## src/rtl/wb_vmemem_bridge_pkg.sv

```systemverilog
// Shared types and constants for the Wishbone to VMERdMem/VMEWrMem bridge.
package wb_vmemem_pkg;

  localparam int DATA_W          = 32;
  localparam int TIMEOUT_DEFAULT = 255;

  typedef enum logic [1:0] {
    IDLE    = 2'd0,
    RD_WAIT = 2'd1,
    WR_WAIT = 2'd2,
    ACK     = 2'd3
  } state_t;

endpackage

```

## src/rtl/wb_vmemem_bridge_if.sv

```systemverilog
// Wishbone B4 classic bus bundle between a master and the bridge slave port.
interface wb_vmemem_bridge_if #(
  parameter int ADDR_W = 8
);
  import wb_vmemem_pkg::*;

  logic              cyc;
  logic              stb;
  logic              we;
  logic [ADDR_W-1:0] adr;
  logic [DATA_W-1:0] dat_w;
  logic [DATA_W-1:0] dat_r;
  logic              ack;
  logic              err;

  modport master (output cyc, stb, we, adr, dat_w, input dat_r, ack, err);
  modport slave  (input cyc, stb, we, adr, dat_w, output dat_r, ack, err);

endinterface

```

## src/rtl/wb_vmemem_timeout.sv

```systemverilog
// Loadable down-counter; expired is high while the count sits at zero.
module wb_vmemem_timeout #(
  parameter int TIMEOUT = 255
) (
  input  logic Clk,
  input  logic Rst,
  input  logic load,
  input  logic dec,
  output logic expired
);

  logic [15:0] count_reg;

  always_ff @(posedge Clk) begin
    if (Rst) begin
      count_reg <= 16'd0;
    end else if (load) begin
      count_reg <= 16'(TIMEOUT);
    end else if (dec && count_reg != 16'd0) begin
      count_reg <= count_reg - 16'd1;
    end
  end

  assign expired = (count_reg == 16'd0);

endmodule

```

## src/rtl/wb_vmemem_bridge.sv

```systemverilog
// Wishbone classic slave issuing one-cycle VMERdMem/VMEWrMem strobes to a register bank.
// Define WB_VMEMEM_BRIDGE_TIMEOUT_EN to enable the done-timeout and wb_err_o.
module wb_vmemem_bridge
  import wb_vmemem_pkg::*;
#(
  parameter int ADDR_W  = 8,
  parameter int TIMEOUT = TIMEOUT_DEFAULT
) (
  input  logic              Clk,
  input  logic              Rst,
  wb_vmemem_bridge_if.slave wb,
  output logic [ADDR_W-1:0] VMEAddr,
  output logic [DATA_W-1:0] VMEWrData,
  output logic              VMERdMem,
  output logic              VMEWrMem,
  input  logic [DATA_W-1:0] VMERdData,
  input  logic              VMERdDone,
  input  logic              VMEWrDone
);

  if (TIMEOUT < 1 || TIMEOUT > 65535) begin : g_bad_timeout
    $error("wb_vmemem_bridge: TIMEOUT must be within 1..65535");
  end

  state_t            state_reg;
  logic              ack_reg;
  logic              err_reg;
  logic [DATA_W-1:0] dat_reg;
  logic              request;
  logic              timed_out;

  assign request = wb.cyc && wb.stb;

`ifdef WB_VMEMEM_BRIDGE_TIMEOUT_EN
  logic tmo_load;
  logic tmo_dec;

  // Only wait cycles without the matching Done count against the budget.
  assign tmo_load = (state_reg == IDLE) && request;
  assign tmo_dec  = ((state_reg == RD_WAIT) && !VMERdDone) ||
                    ((state_reg == WR_WAIT) && !VMEWrDone);

  wb_vmemem_timeout #(
    .TIMEOUT (TIMEOUT)
  ) u_timeout (
    .Clk     (Clk),
    .Rst     (Rst),
    .load    (tmo_load),
    .dec     (tmo_dec),
    .expired (timed_out)
  );
`else
  assign timed_out = 1'b0;
`endif

  always_ff @(posedge Clk) begin
    if (Rst) begin
      state_reg <= IDLE;
      ack_reg   <= 1'b0;
      err_reg   <= 1'b0;
      dat_reg   <= '0;
      VMEAddr   <= '0;
      VMEWrData <= '0;
      VMERdMem  <= 1'b0;
      VMEWrMem  <= 1'b0;
    end else begin
      VMERdMem <= 1'b0;
      VMEWrMem <= 1'b0;
      ack_reg  <= 1'b0;
      err_reg  <= 1'b0;
      case (state_reg)
        IDLE: begin
          if (request) begin
            VMEAddr   <= wb.adr;
            VMEWrData <= wb.dat_w;
            if (wb.we) begin
              VMEWrMem  <= 1'b1;
              state_reg <= WR_WAIT;
            end else begin
              VMERdMem  <= 1'b1;
              state_reg <= RD_WAIT;
            end
          end
        end
        RD_WAIT: begin
          // An abort by the master drops the transfer silently.
          if (!wb.cyc) begin
            state_reg <= IDLE;
          end else if (VMERdDone) begin
            dat_reg   <= VMERdData;
            ack_reg   <= 1'b1;
            state_reg <= ACK;
          end else if (timed_out) begin
            err_reg   <= 1'b1;
            state_reg <= ACK;
          end
        end
        WR_WAIT: begin
          if (!wb.cyc) begin
            state_reg <= IDLE;
          end else if (VMEWrDone) begin
            ack_reg   <= 1'b1;
            state_reg <= ACK;
          end else if (timed_out) begin
            err_reg   <= 1'b1;
            state_reg <= ACK;
          end
        end
        ACK: begin
          state_reg <= IDLE;
        end
        default: begin
          state_reg <= IDLE;
        end
      endcase
    end
  end

  assign wb.ack   = ack_reg;
  assign wb.err   = err_reg;
  assign wb.dat_r = dat_reg;

endmodule

```

## src/flat_wrapper.sv

```systemverilog
// flat-port wrapper written by rule: the top's interface ports become plain ports
module wb_vmemem_bridge_flat import wb_vmemem_pkg::*;
#(
  parameter int ADDR_W  = 8,
  parameter int TIMEOUT = TIMEOUT_DEFAULT
)
  (Clk, Rst, VMEAddr, VMEWrData, VMERdMem, VMEWrMem, VMERdData, VMERdDone, VMEWrDone, wb_cyc, wb_stb, wb_we, wb_adr, wb_dat_w, wb_dat_r, wb_ack, wb_err);
  wb_vmemem_bridge_if #(.ADDR_W(ADDR_W)) wb_i ();
  input  logic Clk;
  input  logic Rst;
  output logic [ADDR_W-1:0] VMEAddr;
  output logic [DATA_W-1:0] VMEWrData;
  output logic VMERdMem;
  output logic VMEWrMem;
  input  logic [DATA_W-1:0] VMERdData;
  input  logic VMERdDone;
  input  logic VMEWrDone;
  input wire logic [$bits(wb_i.cyc)-1:0] wb_cyc;
  input wire logic [$bits(wb_i.stb)-1:0] wb_stb;
  input wire logic [$bits(wb_i.we)-1:0] wb_we;
  input wire logic [$bits(wb_i.adr)-1:0] wb_adr;
  input wire logic [$bits(wb_i.dat_w)-1:0] wb_dat_w;
  output wire logic [$bits(wb_i.dat_r)-1:0] wb_dat_r;
  output wire logic [$bits(wb_i.ack)-1:0] wb_ack;
  output wire logic [$bits(wb_i.err)-1:0] wb_err;
  assign wb_i.cyc = wb_cyc;
  assign wb_i.stb = wb_stb;
  assign wb_i.we = wb_we;
  assign wb_i.adr = wb_adr;
  assign wb_i.dat_w = wb_dat_w;
  assign wb_dat_r = wb_i.dat_r;
  assign wb_ack = wb_i.ack;
  assign wb_err = wb_i.err;
  wb_vmemem_bridge #(.ADDR_W(ADDR_W), .TIMEOUT(TIMEOUT)) u_core (.Clk(Clk), .Rst(Rst), .wb(wb_i), .VMEAddr(VMEAddr), .VMEWrData(VMEWrData), .VMERdMem(VMERdMem), .VMEWrMem(VMEWrMem), .VMERdData(VMERdData), .VMERdDone(VMERdDone), .VMEWrDone(VMEWrDone));
endmodule
```

## config.mk

```make
export PLATFORM = asap7
export DESIGN_NAME = wb_vmemem_bridge_flat
export DESIGN_NICKNAME = d
export VERILOG_FILES = /design/src/rtl/wb_vmemem_bridge_pkg.sv /design/src/rtl/wb_vmemem_bridge_if.sv /design/src/rtl/wb_vmemem_timeout.sv /design/src/rtl/wb_vmemem_bridge.sv /design/src/flat_wrapper.sv
export SDC_FILE = /design/constraint.sdc
export NUM_CORES = 1
export LEC_CHECK = 0
export ABC_AREA = 1
export BUFFER_PORTS_ARGS = -buffer_cell BUFx2_ASAP7_75t_R
export CAP_MARGIN = 20
export CELL_PAD_IN_SITES_DETAIL_PLACEMENT = 0
export CELL_PAD_IN_SITES_GLOBAL_PLACEMENT = 2
export CORE_ASPECT_RATIO = 1.4
export CORE_MARGIN = 2
export CORE_UTILIZATION = 32
export CORNER = BC
export DETAILED_ROUTE_END_ITERATION = 10
export PLACE_DENSITY_LB_ADDON = 0.2
export SLEW_MARGIN = 5
export SYNTH_ARGS = -nofsm -noshare
export SYNTH_HDL_FRONTEND = slang
export SYNTH_SLANG_ARGS = --single-unit
```

## constraint.sdc

```tcl
# times in ps, capacitances in fF
create_clock -name Clk -period 330 [get_ports Clk]
set_clock_uncertainty 15 [all_clocks]
set_input_delay 66 -clock Clk [delete_from_list [all_inputs] [get_ports Clk]]
set_output_delay 66 -clock Clk [all_outputs]
set_load 0.5 [all_outputs]
```

# Word level (Yosys, flattened, before mapping)
# Index checks and enable logic that the tools add are counted.
[totals]
regBits = 77
input_bits = 79
output_inout_bits = 76
word_cells = 35
[classes]
n_eq_ne = 6
n_mux = 14
bitwise_logic = 2
reduce_logical = 6
[op_table]
columns = ["op", "n"]
rows = [
  ["$mux W2", 6],
  ["$pmux W2 S4", 1],
  ["$mux W1", 6],
  ["$ne A3 B3 Y1 const B", 2],
  ["$reduce_and A3 Y1", 2],
  ["$eq A2 B2 Y1 const B", 2],
  ["$reduce_or A3 Y1", 1],
  ["$eq A2 B1 Y1 const B", 1],
  ["$logic_not A2 Y1", 1],
  ["$ne A2 B1 Y1 const B", 1],
  ["$not A1 Y1", 2],
  ["$pmux W1 S2", 1],
  ["$reduce_and A2 Y1", 1],
  ["$logic_and A1 B1 Y1", 1],
]

# Logic depth before layout (Yosys ltp)
[logic_depth]
word_depth = 3
ltp_mapped = 6
ltp_nobuf = 6

# Least setup slack after synthesis
# Ideal clock, no wire load.
[synth_path]
path_type = "input -> register"
from = "in Rst"
to = "reg u_core.dat_reg[24] (netlist: u_core.wb.dat_r[24])"
setup_time_ps = 14.6
t_arrival_ps = 150.3
required_ps = 300.4
slack_ps = 150.2
cell_stages = 5
path_buffers = 2
cell_sequence = "INVx1 > BUFx2 > BUFx2 > OAI21x1 > AOI21x1"
[synth_rtl]
columns = ["element", "line", "source"]
rows = [
  ["start: declaration", "flat_wrapper.sv:10", "input logic Rst;"],
  ["end signal: assignment", "wb_vmemem_bridge.sv:90", "dat_reg <= VMERdData;"],
  ["end: declaration", "wb_vmemem_bridge.sv:28", "logic [DATA_W-1:0] dat_reg;"],
]

# Worst setup path after layout
[layout_path]
from = "reg u_core.state_reg[0]"
to = "reg u_core.VMEWrData[9]"
[layout_via]
elab_chain_len = 2
[layout_lines]
columns = ["element", "line", "source"]
rows = [
  ["start: declaration", "wb_vmemem_bridge.sv:25", "state_t state_reg;"],
  ["start signal: assignment", "wb_vmemem_bridge.sv:58", "state_reg <= IDLE;"],
  ["start signal: assignment", "wb_vmemem_bridge.sv:78", "state_reg <= WR_WAIT;"],
  ["start signal: assignment", "wb_vmemem_bridge.sv:81", "state_reg <= RD_WAIT;"],
  ["$logic_not A2 Y1", "wb_vmemem_bridge.sv:71", "case (state_reg)"],
  ["$reduce_and A2 Y1 (no source line)", "n/a", ""],
  ["end signal: assignment", "wb_vmemem_bridge.sv:75", "VMEWrData <= wb.dat_w;"],
  ["end: declaration", "wb_vmemem_bridge.sv:13", "output logic [DATA_W-1:0] VMEWrData,"],
]
# No other way between the ends.
# A chain may end at the register's enable or synchronous reset.

==> impl_metrics.tcl <==
set metrics [dict create \
    timing.fmax_mhz 4310 \
    wl_per_cell_um 1.75 \
    die_area_um2 269 \
    power_density_mw_per_mm2 12200 \
    r2r_cells 5 \
    drv_slew 0 \
    peakVddDrop_mv 3.39 \
    postPlaceCellArea_um2 61.5 \
    gp_congestion 0.520 \
    clock_latency_ps 47 \
    cts_sinks 77 \
    dp_hpwl_um 961 \
    hold_start "Rst" \
    overflow 0 \
    reg2reg_slack_ps 98 \
    m4_usage 0.0460 \
    finalHoldViolCount 0 \
    worstSetupPathType "reg -> reg" \
    endpoint_kind "flip-flop" \
    netlist_area_um2 48.8 \
    drc 0 \
    setup_viol 0 \
    nets 622 \
    cts.reportedPaths.clkPinSlew_ps 18 \
    crit_arrival_ps 256 \
    crit_fanout 31 \
    final_core_util 0.427 \
    p_switching_uw 199 \
    grt_pass1_vias 3396 \
    drive_above_1_share 0.418 \
    grt_max_degree 36 \
    areaGrowthSynthToFinish_pct 30.0 \
    maxCapViolCount 0 \
    r2r_end "u_core.VMEWrData[9]" \
    port-buffer-count 153 \
    layoutNonFillerInstCount 654 \
    ys_ff_latch 77 \
    syn_nets 474 \
    worst_pin_slew_ps 86.8 \
    ys_types 21 \
    viasPerCell 5.22 \
    hold_end "u_core.state_reg[1]" \
    pin_count 155 \
    dp_cells 638 \
    synth_top_area_cell "DFFHQNx1" \
    cts_hold_buffers 0 \
    antenna_cells 0 \
    initial_utilization 0.329 \
    period_minus_slack_ps 232 \
    crit_start "u_core.state_reg[0]" \
    startpoint_type "flip-flop" \
    root_buffer "BUFx4" \
    crit_slowest_cell "DFFHQNx1" \
    syn_inst 395 \
    p_sw_frac 0.257 \
    synthTopCellsByArea "DFFHQNx1 46%, INVx1 11%, OA211x2 9.6%, NAND2x1 7.9%, AOI21x1 7.9%" \
    cts_buffers 9 \
    totalWireLength_um 1150 \
    yosysWarnings 1 \
    power_frac_clock 0.322 \
    ctsResizeCount 0 \
    dr.pass1.iters 3 \
    min_path_cells 2 \
    rsz0062_at_grt "no" \
    grt_busiest_layer "M2" \
    p_int_uw 576 \
    tns_ps 0 \
    hold_class "in -> reg" \
    die-height_um 18.6 \
    seqPwrFrac 0.504 \
    power_uw 775 \
    combPwrFrac 0.174 \
    path_cells "NAND2x2, NOR2x2, BUFx3, NAND2x1, OA211x2" \
    slew_headroom 0.729 \
    vias 3416 \
    clockBufferDepth 2 \
    h-tree-depth 3 \
    track_usage 0.0521 \
    m2_usage 0.100 \
    cts_setup_buffers 0 \
    status "completed" \
    die_x_um 14.4 \
    std_cell_rows 53 \
    drt_iter0_markers 81 \
    synth_top_area_frac 0.461 \
    crit-reg2reg-launch "u_core.state_reg[0]" \
    ys_seq_area_frac 0.461 \
    max_stage_delay_ps 60 \
    cts_tree "built" \
    final_antenna_net_count 0 \
    avgSynthCellArea_um2 0.123 \
    finalCritPeriodShare 0.703 \
    cp_data_required_time_ps 354 \
    use_m3 0.0831 \
    grt_pass1_wl_um 1780 \
    core_region_area_um2 148 \
    finish.instance_area_um2 63.4 \
    power_leakage_nw 36.7 \
]
power by group through the flow:
stage | Sequential, mW | Combinational [mW] | Clock, mW
final | 0.390 | 0.135 | 0.250
after global routing | 0.390 | 0.144 | 0.266
after global placement | 0.403 | 0.136 | 0
after CTS | 0.390 | 0.138 | 0.257
after floorplan | 0.401 | 0.0893 | 0
after detailed placement | 0.403 | 0.137 | 0
cell type report:
type	instances	area (um2)
tap	106	3.09
clock buffer	14	1.69
fill	855	85.0
clock inverter	2	0.146
multi-input combinational	172	18.6
tie	1	0.0437
inverter	121	5.32
timing repair buffer	161	12.0
sequential	77	22.5
per-stage QoR:
| step | setup slack (ps) | hold WS [ps] |
|---|---|---|
| after floorplan | 150 | 20.1 |
| after global placement | 84.9 | 21.0 |
| after detailed placement | 83.6 | 21.2 |
| after CTS | 102 | 10.2 |
| after global routing | 89.5 | 8.70 |
| final | 97.9 | 10.8 |
cell usage after synthesis:
| library cell | count |
|---|---|
| AO21x1 | 1 |
| AND2x2 | 3 |
| DFFHQNx1 | 77 |
| NAND2x1 | 44 |
| OA211x2 | 40 |
| NAND3x1 | 2 |
| OAI21x1 | 32 |
| NOR2x1 | 7 |
| NAND2x2 | 2 |
| AND3x1 | 3 |
| INVx2 | 1 |
| BUFx2 | 10 |
| TIELOx1 | 1 |
| INVx1 | 120 |
| OA21x2 | 2 |
| BUFx6f | 6 |
| AOI21x1 | 33 |
| BUFx3 | 6 |
| NOR2x2 | 2 |
| BUFx4f | 2 |
| XNOR2x2 | 1 |
cells in the final DEF, fill, tap and decap left out:
| master | count |
|---|---|
| AND2x2 | 3 |
| AND3x1 | 3 |
| AO21x1 | 1 |
| AOI21x1 | 33 |
| BUFx12 | 2 |
| BUFx2 | 154 |
| BUFx3 | 5 |
| BUFx4 | 9 |
| BUFx4f | 2 |
| BUFx6f | 3 |
| DFFHQNx1 | 77 |
| INVx1 | 119 |
| INVx2 | 2 |
| INVx3 | 2 |
| NAND2x1 | 44 |
| NAND2x2 | 2 |
| NAND3x1 | 2 |
| NOR2x1 | 7 |
| NOR2x2 | 2 |
| OA211x2 | 40 |
| OA21x2 | 2 |
| OAI21x1 | 32 |
| TIELOx1 | 1 |
| XNOR2x2 | 1 |
how the worst max path moves through the flow:
stage                                      end
after floorplan            u_core.wb.dat_r[24]
after global routing       u_core.VMEWrData[9]
after global placement       u_core.VMEAddr[3]
after detailed placement  u_core.VMEWrData[29]
final                      u_core.VMEWrData[9]
after CTS                  u_core.VMEWrData[9]
kinds of logic after synthesis:
group,synth area share
buffers and inverters,0.157
AOI/OAI and AO/OA,0.257
DFF,0.461
and+or+nand+nor,0.121
xor gates and xnor gates,0.00329
other,0.000897
worst max-delay path, delay by kind of cell (launching register included):
| family | cells | cell delay [ps] |
|---|---|---|
| AO/OA/AOI/OAI | 1 | 21 |
| buffers and inverters | 1 | 42 |
| flip-flops | 1 | 60 |
| AND/OR/NAND/NOR | 3 | 70 |
layer usage:
metal	up-vias	routed length, um
M1	1490	-
M5	0	112
M4	84	175
M3	207	434
M6	0	0
M2	1635	424
M7	-	0
Power figures use the tool's default switching activity.
